===== src/rtl/countdown_timer_pkg.sv =====
// Shared timing definitions for the countdown timer and its prescaler.
// Latency: n/a (types, constants and an elaboration-time helper only).
// Backpressure: n/a.
package countdown_timer_pkg;

    // Time-unit encodings for SELECT_UNITS
    localparam int UNITS_MS     = 0;
    localparam int UNITS_US     = 1;
    localparam int UNITS_CYCLES = 2;

    // Countdown FSM states
    typedef enum logic {
        ST_IDLE = 1'b0,
        ST_RUN  = 1'b1
    } state_t;

    // Clocks per time unit; returns 0 for an unknown unit so the caller
    // can reject it at elaboration together with a too-slow clock.
    function automatic int calc_div(input int freq_in, input int select_units);
        case (select_units)
            UNITS_MS:     return freq_in / 1000;
            UNITS_US:     return freq_in / 1000000;
            UNITS_CYCLES: return 1;
            default:      return 0;
        endcase
    endfunction

endpackage


===== src/rtl/countdown_timer_tick_prescaler.sv =====
// Divides the clock into one-cycle ticks every DIV enabled cycles.
// Latency: tick is combinational from the count and enable (DIV-1 enabled cycles after clear).
// Backpressure: enable low freezes the count; clear restarts it from 0.
module tick_prescaler #(
    parameter int DIV = 1
) (
    input  logic clk,
    input  logic rst,
    input  logic clear,
    input  logic enable,
    output logic tick
);

    localparam int            PW   = (DIV > 1) ? $clog2(DIV) : 1;
    localparam logic [PW-1:0] LAST = PW'(DIV - 1);

    logic [PW-1:0] cnt;

    assign tick = enable && (cnt == LAST);

    // Prescaler count: clear wins, then wrap on tick, else advance while enabled
    always_ff @(posedge clk or posedge rst) begin
        if (rst) begin
            cnt <= '0;
        end else if (clear) begin
            cnt <= '0;
        end else if (tick) begin
            cnt <= '0;
        end else if (enable) begin
            cnt <= cnt + 1'b1;
        end
    end

endmodule


===== src/rtl/countdown_timer.sv =====
// Programmable countdown: loads a count and decrements it once per time unit, pulsing done at zero.
// Latency: done rises V*DIV clocks after a load of V>0 (1 clock for a load of 0).
// Backpressure: enableTimerCounter low freezes prescaler and count; busy stays high.
module countdown_timer
    import countdown_timer_pkg::*;
#(
    parameter  int FREQ_IN           = 12000000,
    parameter  int LIMIT_COUNT_TIMER = 1000,
    parameter  int SELECT_UNITS      = 0,
    localparam int W                 = $clog2(LIMIT_COUNT_TIMER + 1)
) (
    input  logic         clk,
    input  logic         rst,
    input  logic         loadTimer,
    input  logic [W-1:0] loadValue,
    input  logic         enableTimerCounter,
    output logic [W-1:0] remainingTimer,
    output logic         busy,
    output logic         done
);

    localparam int           DIV   = calc_div(FREQ_IN, SELECT_UNITS);
    localparam logic [W-1:0] LIMIT = W'(LIMIT_COUNT_TIMER);

    if (SELECT_UNITS != UNITS_MS && SELECT_UNITS != UNITS_US && SELECT_UNITS != UNITS_CYCLES) begin : g_bad_units
        $error("countdown_timer: unsupported SELECT_UNITS value");
    end
    if (DIV < 1) begin : g_bad_div
        $error("countdown_timer: FREQ_IN too low for the selected time unit");
    end

    state_t       state, next_state;
    logic [W-1:0] next_remaining;
    logic         next_done;
    logic [W-1:0] clamped;
    logic         run_enable;
    logic         tick;

    assign clamped    = (loadValue > LIMIT) ? LIMIT : loadValue;
    assign run_enable = enableTimerCounter && (state == ST_RUN);
    assign busy       = (state == ST_RUN);

    // A load always restarts the time base, so a tick colliding with a reload is lost
    tick_prescaler #(
        .DIV(DIV)
    ) u_prescaler (
        .clk   (clk),
        .rst   (rst),
        .clear (loadTimer),
        .enable(run_enable),
        .tick  (tick)
    );

    // State register
    always_ff @(posedge clk or posedge rst) begin
        if (rst) begin
            state <= ST_IDLE;
        end else begin
            state <= next_state;
        end
    end

    // Next state and datapath: load beats tick; decrement only when the count is non-zero
    always_comb begin
        next_state     = state;
        next_remaining = remainingTimer;
        next_done      = 1'b0;
        if (loadTimer) begin
            if (clamped == '0) begin
                next_state     = ST_IDLE;
                next_remaining = '0;
                next_done      = 1'b1;
            end else begin
                next_state     = ST_RUN;
                next_remaining = clamped;
            end
        end else if (state == ST_RUN && tick && remainingTimer != '0) begin
            next_remaining = remainingTimer - 1'b1;
            if (remainingTimer == W'(1)) begin
                next_state = ST_IDLE;
                next_done  = 1'b1;
            end
        end
    end

    // Registered count and expiry pulse
    always_ff @(posedge clk or posedge rst) begin
        if (rst) begin
            remainingTimer <= '0;
            done           <= 1'b0;
        end else begin
            remainingTimer <= next_remaining;
            done           <= next_done;
        end
    end

endmodule

===== config.mk =====
export PLATFORM = asap7
export DESIGN_NAME = countdown_timer
export DESIGN_NICKNAME = d
export VERILOG_FILES = /design/src/rtl/countdown_timer_pkg.sv /design/src/rtl/countdown_timer_tick_prescaler.sv /design/src/rtl/countdown_timer.sv
export SDC_FILE = /design/constraint.sdc
export NUM_CORES = 1
export LEC_CHECK = 0
export ABC_AREA = 0
export ABC_CLOCK_PERIOD_IN_PS = 250
export BUFFER_PORTS_ARGS = -buffer_cell BUFx2_ASAP7_75t_R
export CAP_MARGIN = 20
export CORE_ASPECT_RATIO = 0.9
export CORE_MARGIN = 1
export CORE_UTILIZATION = 45
export CORNER = BC
export CTS_CLUSTER_DIAMETER = 8
export DETAILED_ROUTE_END_ITERATION = 8
export PLACE_DENSITY = 0.66
export SLEW_MARGIN = 30
export SYNTH_ARGS = -nofsm -noshare
export SYNTH_HDL_FRONTEND = slang
export SYNTH_HIERARCHICAL = 1
export SYNTH_MINIMUM_KEEP_SIZE = 0
export SYNTH_SLANG_ARGS = --single-unit
export TNS_END_PERCENT = 20

===== constraint.sdc =====
# times in ps, capacitances in fF
create_clock -name clk -period 250 [get_ports clk]
set_input_delay 12.5 -clock clk [delete_from_list [all_inputs] [get_ports clk]]
set_output_delay 12.5 -clock clk [all_outputs]
set_load 0.5 [all_outputs]

# [Word-level counts from Yosys, hierarchy flattened]
# Index checks and enable logic that the tools add are counted.
[totals] ff_bits=26 output_inout_bits=12
[op_classes] addsub=2 magnitude_cmp=1 n_eq_ne=2 mux=15 reduce_logical=10
[op_table] cell="14-bit 2-to-1 mux" count=3
[op_table] cell="10-bit 2-to-1 mux" count=4
[op_table] cell="14-bit by 1-bit adder with 14-bit output (second input constant)" count=1
[op_table] cell="14-bit == test (second input constant)" count=1
[op_table] cell="10-bit by 1-bit == test with 1-bit output (second input constant)" count=1
[op_table] cell="10-bit > comparator (second input constant)" count=1
[op_table] cell="10-bit zero test" count=1
[op_table] cell="10-bit nonzero test" count=1
[op_table] cell="10-bit by 1-bit subtractor with 10-bit output (second input constant)" count=1
[op_table] cell="1-bit 2-to-1 mux" count=8
[op_table] cell="1-bit logical AND" count=4
[op_table] cell="2-bit nonzero test" count=2
[op_table] cell="3-bit nonzero test" count=1
[op_table] cell="2-bit AND reduction" count=1

# [Logic depth before layout (Yosys ltp)]
# Gate-level depths: netlist (run 1).
[depth] word_depth=6 depth_mapped=7 depth_no_buf=7

# [Cells and area by module]
# The synthesis (run 1) kept the hierarchy.
[by_module_without_submodules] mod="countdown_timer" instances=1 cells_each=107 area_each_um2=13.880 seq_area_each_um2=4.549
[by_module_without_submodules] mod="tick_prescaler" instances=1 cells_each=74 area_each_um2=11.431 seq_area_each_um2=5.307

# [Least setup slack after synthesis (run 1)]
# OpenSTA, ideal clock, no wires.
[synth_path] path_type="register to register" start="reg state, in the netlist busy" end="reg state, in the netlist busy" setup_time_ps=5.9 synth_period_minus_slack_ps=232.9 path_stages_with_launch=8 required_ps=244.1 path_slack_ps=17.1 path_buffers=0 t_arrival_ps=226.9 path_cell_list="DFFASRHQNx1 > INVx2 > AND2x2 > AND4x1 > AND5x1 > NAND2x1 > OR5x1 > OA211x2"
[synth_between] elab_chain_len=6
[synth_lines] item="from (decl)" line_no="countdown_timer.sv:32" rtl="state_t state, next_state;"
[synth_lines] item="from (signal assigned)" line_no="countdown_timer.sv:59" rtl="state <= next_state;"
[synth_lines] item="1-bit logical AND" line_no="countdown_timer.sv:40" rtl="assign run_enable = enableTimerCounter && (state == ST_RUN);"
[synth_lines] item="named net run_enable" line_no="countdown_timer.sv:36" rtl="logic run_enable;"
[synth_lines] item="1-bit logical AND" line_no="countdown_timer_tick_prescaler.sv:19" rtl="assign tick = enable && (cnt == LAST);"
[synth_lines] item="named net tick" line_no="countdown_timer.sv:37" rtl="logic tick;"
[synth_lines] item="1-bit logical AND (2 in series)" line_no="countdown_timer.sv:77" rtl="end else if (state == ST_RUN && tick && remainingTimer != '0) begin"
[synth_lines] item="2-bit nonzero test (no line)"
[synth_lines] item="2-bit AND reduction (no line)"
# The timed path passes the listed nets, and every way through them passes these cells.
# A chain may end at the register's enable or synchronous reset.

# [Final worst setup path (run 1)]
[layout_path] start="reg u_prescaler.cnt[1]" end="reg state, in the netlist busy"
[layout_between] elab_chain_len=6
[layout_lines] item="from (decl)" line_no="countdown_timer_tick_prescaler.sv:17" rtl="logic [PW-1:0] cnt;"
[layout_lines] item="from (signal assigned)" line_no="countdown_timer_tick_prescaler.sv:30" rtl="cnt <= cnt + 1'b1;"
[layout_lines] item="14-bit == test" line_no="countdown_timer_tick_prescaler.sv:19"
[layout_lines] item="1-bit logical AND" line_no="countdown_timer_tick_prescaler.sv:19"
[layout_lines] item="named net tick" line_no="countdown_timer.sv:37"
[layout_lines] item="1-bit logical AND (2 in series)" line_no="countdown_timer.sv:77"
[layout_lines] item="2-bit nonzero test (no line)"
[layout_lines] item="2-bit AND reduction (no line)"
# The timed path passes the listed nets, and every way through them passes these cells.

==> results of run 1 <==
==> through the flow <==
stage	total power, mW	instance area [um^2]	utilization, %	hold slack, ps
6_report	0.263	30.9	56.1	-0.187
5_1_grt	0.273	30.9	56.1	1.64
4_1_cts	0.265	30.9	56.1	0.969
3_5_place_dp	0.192	29.5	53.7	28.9
3_3_place_gp	0.192	29.5	53.7	28.9
2_1_floorplan	0.177	26.4	-	7.32
==> registers in the layout, summed over array words and instances (netlist names) <==
name / count
busy: 1
done: 1
remainingTimer: 10
u_prescaler/cnt: 14
==> area by class of cell <==
| cell class | count | share of cell area [%] |
|---|---|---|
| Clock buffer | 3 | 0.709 |
| Clock inverter | 1 | 0.236 |
| Inverter | 26 | 3.78 |
| Multi-Input combinational cell | 122 | 44.1 |
| Sequential cell | 26 | 31.9 |
| Tap cell | 52 | 4.91 |
| Tie cell | 26 | 3.69 |
| Timing Repair Buffer | 44 | 10.6 |
==> tightest hold or removal path, stage by stage <==
cell and delay (ps):
BUFx2 10, BUFx2 13, INVx1 34
==> routing by layer <==
metal	GRT usage, %	routed length (um)	vias up
M7	0	0	-
M6	0	0	0
M5	1.67	16	0
M4	1.97	51	21
M3	11.7	200	134
M2	17.2	205	1068
M1	-	-	740
==> placed cells by master (no fill, tap or decap), types with 6 or more instances in the layout <==
cell	netlist	routed
OR2x2	7	7
NAND2x1	13	13
AND2x2	13	13
OR4x1	7	7
OR3x1	6	6
OAI21x1	6	6
BUFx2	1	42
INVx1	24	24
AND4x1	7	7
TIEHIx1	2	26
AO21x1	7	7
AND3x1	7	7
DFFASRHQNx1	26	26
==> cells in the mapped netlist <==
master	n
OAI22x1	2
BUFx6f	3
AO221x2	1
NOR2x2	1
NAND2x1	13
BUFx2	1
INVx2	2
AND3x2	3
AO21x2	1
OR3x1	6
AND2x2	13
DFFASRHQNx1	26
OR4x1	7
OR3x4	1
OR4x2	3
OR3x2	1
OA21x2	2
AOI221x1	1
XNOR2x1	2
AO21x1	7
OAI21x1	6
AO31x2	1
XOR2x2	3
NOR2x1	4
OR5x1	5
OA221x2	1
OA22x2	1
XNOR2x2	4
OR2x2	7
INVx1	24
AND3x1	7
NAND3x1	1
AND5x1	2
AND4x1	7
OA211x2	4
AO22x1	1
AOI211x1	1
TIEHIx1	2
OA31x2	1
AND5x2	1
AOI22x1	1
BUFx3	1
==> power by group <==
group	switching (mW)	leakage, nW	internal (mW)
logic	0.0365	12.1	0.0343
clock network	0.0498	0.179	0.0190
registers	0.0119	2.79	0.111
total	0.0982	15.0	0.164
==> worst min path at each step <==
stage	start	to	slack [ps]	depth (start not counted)
floorplan	loadTimer	u_prescaler/cnt[12]	7	1
global placement	loadTimer	u_prescaler/cnt[12]	29	2
detailed placement	loadTimer	u_prescaler/cnt[12]	29	2
CTS	rst	u_prescaler/cnt[5]	1	3
global route	rst	u_prescaler/cnt[5]	2	3
finish	rst	u_prescaler/cnt[5]	-0.2	3
==> cells by family after synthesis <==
logic type             share of synthesized area (%)
AO/OA/AOI/OAI                                   15.9
XOR/XNOR                                        5.82
buffers and inverters                           6.97
flip-flops                                      38.9
other                                          0.346
AND/OR/NAND/NOR                                 32.0
==> repair_timing <==
| item | 4_1_cts | 5_1_grt |
|---|---|---|
| hold buffers | 14 | 0 |
| hold endpoints to repair | 37 | 0 |
| gates resized for setup | 0 | 0 |
==> flow_summary.json, run 1 <==
{
  "start_util_pct": 46.0,
  "cp_max_fo": 8,
  "tightestPinTransition_ps": 84.1,
  "avgViaCountPerCell": 6.54,
  "maxCapViolCount": 0,
  "vias": 1963,
  "io-pin-count": 26,
  "fmax_mhz": 4180,
  "postRouteAntennaNets": 0,
  "diodes": 0,
  "slowest_delay_ps": 54,
  "netlist_area_um2": 25.3,
  "clock_skew_ps": 3.77,
  "die_area_um2": 90.3,
  "synth_top_area_share_pct": 38.9,
  "critical_path.startpoint": "u_prescaler/cnt[1]",
  "synth_cell_types": 42,
  "syn_inst": 181,
  "yosysSeqAreaShare_pct": 38.9,
  "dp_slack_ps": 16.5,
  "finalNetCount": 263,
  "die_w_um": 9.91,
  "place_congestion": 0.539,
  "clockBufferDepth": 2,
  "grt_max_degree": 18,
  "setup_tns_ps": 0,
  "crit_cells": 6,
  "cp_top_family": "simple AND/OR/NAND/NOR gates",
  "violations": "negative hold slack",
  "io_buffers": 25,
  "start_kind": "flip-flop",
  "cts_root_buffer": "BUFx2",
  "min_period_ps": 239,
  "slew_violations": 0,
  "fillers": 297,
  "crit_chain": "OR3x2 > NOR2x1 > AND5x1 > NAND2x1 > OR5x1 > OA211x2",
  "p_leak_nw": 15.0,
  "worstSetupPathType": "flip-flop to flip-flop",
  "crit_arrival_ps": 275,
  "drtIter0Drc": 38,
  "syn_to_final_growth_pct": 21.9,
  "drc": 0,
  "layout-drive-gt1-share_pct": 39.9,
  "multi_input_area_um2": 13.6,
  "synth_seq_cells": 26,
  "clk_pin_slew_ps": 34,
  "die_h_um": 9.12,
  "r2r_cells": 6,
  "rsz0062_at_grt": "no",
  "coreArea_um2": 55.0,
  "instances_no_fill": 300,
  "track_usage_pct": 6.66,
  "cts_setup_buffers": 0,
  "placementRows": 26,
  "clock_sinks": 26,
  "status": "finished, violations left",
  "synth_area_leaders": "DFFASRHQNx1 39%, AND2x2 4.5%, NAND2x1 4.5%",
  "synth_top_area_cell": "DFFASRHQNx1",
  "slowest_stage": "DFFASRHQNx1",
  "path_buf_inv": 0,
  "placedCellCount": 282,
  "wl_um": 474,
  "htree_levels": 1,
  "hold_path_class": "input port to async pin",
  "ys_warn_count": 33,
  "grt_pass1_vias": 1698,
  "gr-total-overflow": 0,
  "setup_ws_ps": 10.7,
  "dp_hpwl_um": 366,
  "whs_ps": -0.187,
  "period_share_pct": 95.7,
  "worstPathRequired_ps": 286,
  "ff2ff_setup_slack_ps": 11,
  "end_kind": "flip-flop",
  "clk_latency_ps": 38,
  "vdd.ir_drop.worst_uv": 2660,
  "slew-limit-headroom_pct": 73.7,
  "final_hold_viol_count": 2,
  "power.density_mw_per_mm2": 8510,
  "dr.pass1.iters": 4,
  "wl_per_cell_um": 1.58,
  "setup_violations": 0,
  "cts_buffers": 3,
  "crit_end": "busy",
  "grt_pass1_wl_um": 772,
  "rr_startpoint": "u_prescaler/cnt[1]",
  "seq_area_um2": 9.86,
  "r2r_end": "busy",
  "avgSynthCellArea_um2": 0.140,
  "cts_tree": "built"
}
Note: power is estimated with default switching activity, not from simulation.
==> inputs of run 2 (changes only) <==
--- a/config.mk
+++ b/config.mk
@@ -19,7 +19,5 @@
 export SLEW_MARGIN = 30
 export SYNTH_ARGS = -nofsm -noshare
 export SYNTH_HDL_FRONTEND = slang
-export SYNTH_HIERARCHICAL = 1
-export SYNTH_MINIMUM_KEEP_SIZE = 0
 export SYNTH_SLANG_ARGS = --single-unit
 export TNS_END_PERCENT = 20
==> run 2 against run 1 <==
  * Area after synthesis is 2.8% lower
  * The run now ends clean
  * Maximum frequency is 8.0% higher
  * First-iteration DRC count is 37% higher
  * Wire length is 5.3% higher
  * Largest cell class unchanged
  * Sequential power hardly changed
  * Combinational power is 3% lower
  * Via count is 3.9% lower
  * Die area is 2.2% lower
==> flow_summary.json, run 2 <==
{
  "grt_max_degree": 27,
  "die_h_um": 9.02,
  "rsz0062_at_grt": "no",
  "synth_cell_types": 31,
  "synth_top_area_cell": "DFFASRHQNx1",
  "intPower_mw": 0.163,
  "final_common_cell": "BUFx2",
  "clockBufferDepth": 2,
  "grt_pass1_wl_um": 811,
  "slowest_delay_ps": 59,
  "largest_register_ffs": 14,
  "yosysSeqAreaShare_pct": 40.0,
  "wl_um": 499,
  "end_kind": "flip-flop",
  "setup_ws_ps": 28.4,
  "place_congestion": 0.554,
  "syn_inst": 179,
  "layout_common_cells": "41 x BUFx2, 26 x DFFASRHQNx1, 26 x TIEHIx1",
  "avgSynthCellArea_um2": 0.137,
  "slew-limit-headroom_pct": 48.9,
  "drtIter0Drc": 52,
  "cts_buffers": 3,
  "synthTopCellsByCount": "26 x DFFASRHQNx1, 22 x INVx1, 13 x AND2x2, 13 x OR3x1, 12 x NAND2x1",
  "dp_hpwl_um": 378,
  "cpMostUsedCell": "OR5x1",
  "wl_per_cell_um": 1.72,
  "io-pin-count": 26,
  "vdd.ir_drop.worst_uv": 2030,
  "avgViaCountPerCell": 6.51,
  "grt_pass1_vias": 1713,
  "rr_startpoint": "u_prescaler.cnt[1]",
  "synth_seq_cells": 26,
  "switching_power_mw": 0.0906,
  "layout-drive-gt1-share_pct": 33.3,
  "coreArea_um2": 52.1,
  "setup_violations": 0,
  "dp_slack_ps": 34.5,
  "postRouteAntennaNets": 0,
  "io_buffers": 25,
  "whs_ps": 2.04,
  "hold_path_class": "input port to flip-flop",
  "cts_root_buffer": "BUFx2",
  "slowest_stage": "DFFASRHQNx1",
  "crit_chain": "OR5x1 > OR5x1 > OR3x1 > XOR2x2 > AND2x4",
  "clock_sinks": 26,
  "setup_tns_ps": 0,
  "synth_area_leaders": "DFFASRHQNx1 40%, AND2x2 4.6%, OR3x1 4.6%",
  "ys.flop_type": "DFFASRHQNx1",
  "maxCapViolCount": 0,
  "instances_no_fill": 290,
  "crit_arrival_ps": 247,
  "clk_latency_ps": 37,
  "die_area_um2": 88.3,
  "r2r_end": "u_prescaler.cnt[10]",
  "netlist_area_um2": 24.6,
  "comb_power_share_pct": 27.2,
  "placedCellCount": 274,
  "regMostFlops": "u_prescaler.cnt",
  "start_kind": "flip-flop",
  "cp_max_fo": 5,
  "htree_levels": 1,
  "start_util_pct": 47.2,
  "status": "complete, no violations",
  "power.density_mw_per_mm2": 8520,
  "r2r_cells": 5,
  "tightestPinTransition_ps": 163,
  "p_leak_nw": 14.1,
  "vias": 1887,
  "whs_endpoint": "remainingTimer[0]",
  "synthArstFlopShare_pct": 100,
  "diodes": 0,
  "fillers": 287,
  "fmax_mhz": 4510,
  "synth_top_area_share_pct": 40.0,
  "syn_to_final_growth_pct": 21.1,
  "period_share_pct": 88.6,
  "track_usage_pct": 7.23,
  "p_sw_share_pct": 35.7,
  "reg_top3": "u_prescaler.cnt x14, remainingTimer x10",
  "ff2ff_setup_slack_ps": 28,
  "worstPathRequired_ps": 275,
  "slew_violations": 0,
  "ys_warn_count": 1,
  "drc": 0,
  "worstHoldPathCells": 4,
  "worstSetupPathType": "flip-flop to flip-flop",
  "min_period_ps": 222,
  "yosysMostFrequentCell": "DFFASRHQNx1",
  "final_hold_viol_count": 0,
  "path_buf_inv": 0,
  "clock_skew_ps": 4.07,
  "cts_setup_buffers": 0,
  "gr-total-overflow": 0,
  "min-delay-start": "loadValue[0]",
  "clk_pin_slew_ps": 29,
  "clock_power_share_pct": 23.8,
  "finalNetCount": 256,
  "cp_top_family": "simple AND/OR/NAND/NOR gates",
  "cts_tree": "built",
  "total_power_mw": 0.254,
  "dr.pass1.iters": 3,
  "die_w_um": 9.80,
  "power_frac_seq_pct": 49.0,
  "placementRows": 25,
  "critical_path.startpoint": "u_prescaler.cnt[1]"
}
==> run 2: layout make-up <==
type	count	area (um^2)	share of cell area [%]
Inverter	22	0.962	3.23
Timing Repair Buffer	41	3.03	10.2
Sequential cell	26	9.86	33.1
Multi-Input combinational cell	122	13.2	44.1
Tie cell	26	1.14	3.81
Tap cell	50	1.46	4.89
Clock buffer	3	0.219	0.733
==> run 2: per-layer routing <==
layer | vias up | wire length [um] | GRT usage (%)
M1 | 725 | - | -
M2 | 1053 | 203 | 16.6
M3 | 95 | 251 | 14.9
M4 | 14 | 36 | 1.91
M5 | 0 | 8 | 1.60
M6 | 0 | 0 | 0
M7 | - | 0 | 0
==> run 2: worst max-delay path by stage <==
stage | to | slack, ps | cells after the start
finish | u_prescaler.cnt[10] | 28 | 5
detailed placement | u_prescaler.cnt[10] | 34 | 5
global placement | u_prescaler.cnt[10] | 36 | 5
floorplan | u_prescaler.cnt[10] | 25 | 6
CTS | u_prescaler.cnt[10] | 30 | 5
global route | u_prescaler.cnt[10] | 24 | 5
==> run 2: cells by family (layout without fill, tap and decap cells) <==
kind of cell / after synthesis / after routing / share of synthesized area [%]
and+or+nand+nor: 81 / 81 / 31.6
buffers and inverters: 30 / 66 / 6.34
AOI/OAI and AO/OA: 29 / 29 / 14.0
DFF: 26 / 26 / 40.0
xor gates and xnor gates: 12 / 12 / 7.82
other: 1 / 26 / 0.178
==> run 2: tightest hold or removal path, delay by kind of cell <==
kind	cells	cell delay, ps
buffers and inverters	2	24
AND/OR/NAND/NOR	1	10
AO/OA/AOI/OAI	1	7
==> run 2: power groups by stage <==
stage	combinational (mW)	clock [mW]	sequential [mW]
CTS	0.0688	0.0625	0.124
finish	0.0690	0.0605	0.124
floorplan	0.0544	0	0.121
global route	0.0727	0.0653	0.125
detailed placement	0.0648	0	0.128
global placement	0.0647	0	0.128
==> run 2: what timing repair did <==
action,4_1_cts,5_1_grt
setup endpoints to repair,0,0
endpoints found under the hold margin,10,1
hold buffers,12,1
resized for setup,0,0
==> run 2: through the flow <==
step,utilization (%),instance area [um^2]
floorplan,-,25.7
global placement,55.0,28.6
detailed placement,55.0,28.6
CTS,57.1,29.7
global route,57.2,29.8
finish,57.2,29.8
==> inputs of run 3 (changes only) <==
--- a/config.mk
+++ b/config.mk
@@ -5,7 +5,7 @@
 export SDC_FILE = /design/constraint.sdc
 export NUM_CORES = 1
 export LEC_CHECK = 0
-export ABC_AREA = 0
+export ABC_AREA = 1
 export ABC_CLOCK_PERIOD_IN_PS = 250
 export BUFFER_PORTS_ARGS = -buffer_cell BUFx2_ASAP7_75t_R
 export CAP_MARGIN = 20
@@ -16,6 +16,7 @@
 export CTS_CLUSTER_DIAMETER = 8
 export DETAILED_ROUTE_END_ITERATION = 8
 export PLACE_DENSITY = 0.66
+export SETUP_SLACK_MARGIN = 40.0
 export SLEW_MARGIN = 30
 export SYNTH_ARGS = -nofsm -noshare
 export SYNTH_HDL_FRONTEND = slang
==> run 3 against run 2 <==
  * Combinational power rose by 59%
  * Design area up 17%
  * Global-route usage fell by 0.68 points
  * Flip-flop and latch count stayed put
  * Hold slack worse by 0.56 ps
  * Setup slack improved by 21 ps
  * Largest cell class unchanged
==> flow_summary.json, run 3 <==
{
  "period_share_pct": 80.3,
  "syn_to_final_growth_pct": 18.8,
  "grt_max_degree": 27,
  "clock_skew_ps": 3.50,
  "dr.pass1.iters": 3,
  "synthArstFlopShare_pct": 100,
  "final_common_cell": "NOR2x1",
  "start_util_pct": 45.8,
  "synth_comb_area_leader": "simple AND/OR/NAND/NOR gates",
  "p_leak_nw": 17.0,
  "place_congestion": 0.539,
  "slew-limit-headroom_pct": 50.0,
  "clk_latency_ps": 38,
  "avgSynthCellArea_um2": 0.127,
  "maxCapViolCount": 0,
  "htree_levels": 1,
  "die_h_um": 9.67,
  "vias": 1966,
  "synth_seq_cells": 26,
  "io-pin-count": 26,
  "ys.flop_type": "DFFASRHQNx1",
  "synth_xor_area_share_pct": 2.73,
  "clockBufferDepth": 2,
  "postRouteAntennaNets": 0,
  "reg_top3": "u_prescaler.cnt x14, remainingTimer x10",
  "layout_common_cells": "36 x NOR2x1, 34 x INVx1, 32 x NAND2x1",
  "track_usage_pct": 6.55,
  "setup_violations": 0,
  "worstSetupPathType": "flip-flop to flip-flop",
  "yosysSeqAreaShare_pct": 33.5,
  "end_kind": "flip-flop",
  "cts-resized-gates": 0,
  "min_period_ps": 201,
  "regMostFlops": "u_prescaler.cnt",
  "drtIter0Drc": 31,
  "gr-total-overflow": 0,
  "power.density_mw_per_mm2": 9140,
  "clk_pin_slew_ps": 32,
  "grt_pass1_vias": 1854,
  "hold_path_class": "input port to flip-flop",
  "cp_max_fo": 4,
  "slew_violations": 0,
  "finalNetCount": 306,
  "largest_register_ffs": 14,
  "syn_inst": 232,
  "m2_length_um": 227,
  "synth_simple_gate_area_share_pct": 37.3,
  "yosysMostFrequentCell": "NOR2x1",
  "vdd.ir_drop.worst_uv": 3050,
  "synth_top_area_share_pct": 33.5,
  "start_kind": "flip-flop",
  "placementRows": 28,
  "worstPathRequired_ps": 277,
  "layout-drive-gt1-share_pct": 23.0,
  "dp_slack_ps": 39.6,
  "cts_buffers": 3,
  "synth_fa_ha_area_share_pct": 0,
  "synth-compound-area-share_pct": 18.8,
  "diodes": 0,
  "fin_util_pct": 54.4,
  "cts_root_buffer": "BUFx2",
  "wl_um": 507,
  "status": "complete, no violations",
  "wl_m4_um": 28,
  "setup_tns_ps": 0,
  "final_hold_viol_count": 0,
  "drc": 0,
  "synthTopCellsByCount": "36 x NOR2x1, 34 x INVx1, 32 x NAND2x1",
  "die_w_um": 10.5,
  "rsz0062_at_grt": "no",
  "wl_m3_um": 234,
  "tightestPinTransition_ps": 160,
  "wl_per_cell_um": 1.46,
  "fmax_mhz": 4980,
  "avgViaCountPerCell": 5.67,
  "io_buffers": 25,
  "ys_warn_count": 1,
  "die_area_um2": 102,
  "cts_tree": "built",
  "coreArea_um2": 64.1,
  "clock_sinks": 26,
  "crit_arrival_ps": 228,
  "synth_top_area_cell": "DFFASRHQNx1",
  "total_power_mw": 0.319,
  "synth_cell_types": 24,
  "grt_pass1_wl_um": 852,
  "dp_hpwl_um": 398,
  "netlist_area_um2": 29.4,
  "synth_area_leaders": "DFFASRHQNx1 34%, NOR2x1 11%, OAI21x1 11%",
  "setup_ws_ps": 49.2
}
## run 3: cell types whose count changed after synthesis, moves of 11 or more
cell,change
NOR2x1,+31
OAI21x1,+21
NAND2x1,+20
OR3x1,-13
INVx1,+12
AOI21x1,+11
## run 3: worst paths after layout
check	slack, ps	to	startpoint	cells past startpoint
max reg2reg	49	u_prescaler.cnt[10]	u_prescaler.cnt[6]	8
min in group asynchronous	11	u_prescaler.cnt[3]	rst	2
min reg2reg	42	u_prescaler.cnt[11]	u_prescaler.cnt[11]	1
min	1	remainingTimer[9]	loadValue[9]	4
max in group asynchronous	214	u_prescaler.cnt[5]	rst	2
max	49	u_prescaler.cnt[10]	u_prescaler.cnt[6]	8
## run 3: kinds of logic after synthesis
logic type	count (synthesis)
AND/OR/NAND/NOR	106
AO/OA/AOI/OAI	49
buffers and inverters	45
flip-flops	26
XOR/XNOR	5
other	1
## run 3: where the power goes
part           switching [mW]  internal [mW]  total, mW
clock                  0.0479         0.0346     0.0825
sequential             0.0115          0.115      0.126
combinational          0.0664         0.0437      0.110
total                   0.126          0.193      0.319
## run 3: layout make-up
class	instances	area, um^2
inverter	40	1.84
sequential	26	9.86
timing repair buffer	35	2.77
tap	56	1.63
multi-input combinational	160	17.3
tie	26	1.14
clock buffer	4	0.394
fill	358	29.2
## run 3: worst max-delay path: stages, from the launching register on
cell,delay (ps)
DFFASRHQNx1,58
NOR2x1,25
NAND3x1,18
NOR2x1,16
NAND2x1,23
NOR2x1,17
NAND2x1,15
INVx1,9
NOR2x1,8
## run 3: stage by stage
stage	hold slack [ps]	cell area (um^2)	std cells
after floorplan	23.5	30.5	257
after global placement	39.8	33.7	335
after detailed placement	41.0	33.7	335
after CTS	0.188	34.6	344
after global routing	0.158	34.9	347
final	1.49	34.9	347
## run 3: repair_timing
| item | in CTS | in global routing |
|---|---|---|
| hold buffers | 3 | 0 |
| pin swaps | 1 | 0 |
| setup buffers | 2 | 3 |
| hold endpoints to repair | 3 | 0 |
| setup endpoints to repair | 10 | 1 |
## run 3: metal layers
layer  track usage, %  vias to the layer above  part of all wire (%)
M7                  0                        -                     0
M2               16.0                     1068                    45
M5               1.60                        0                   3.4
M4               2.00                       19                   5.5
M1                  -                      816                     -
M6                  0                        0                     0
M3               12.3                       63                    46
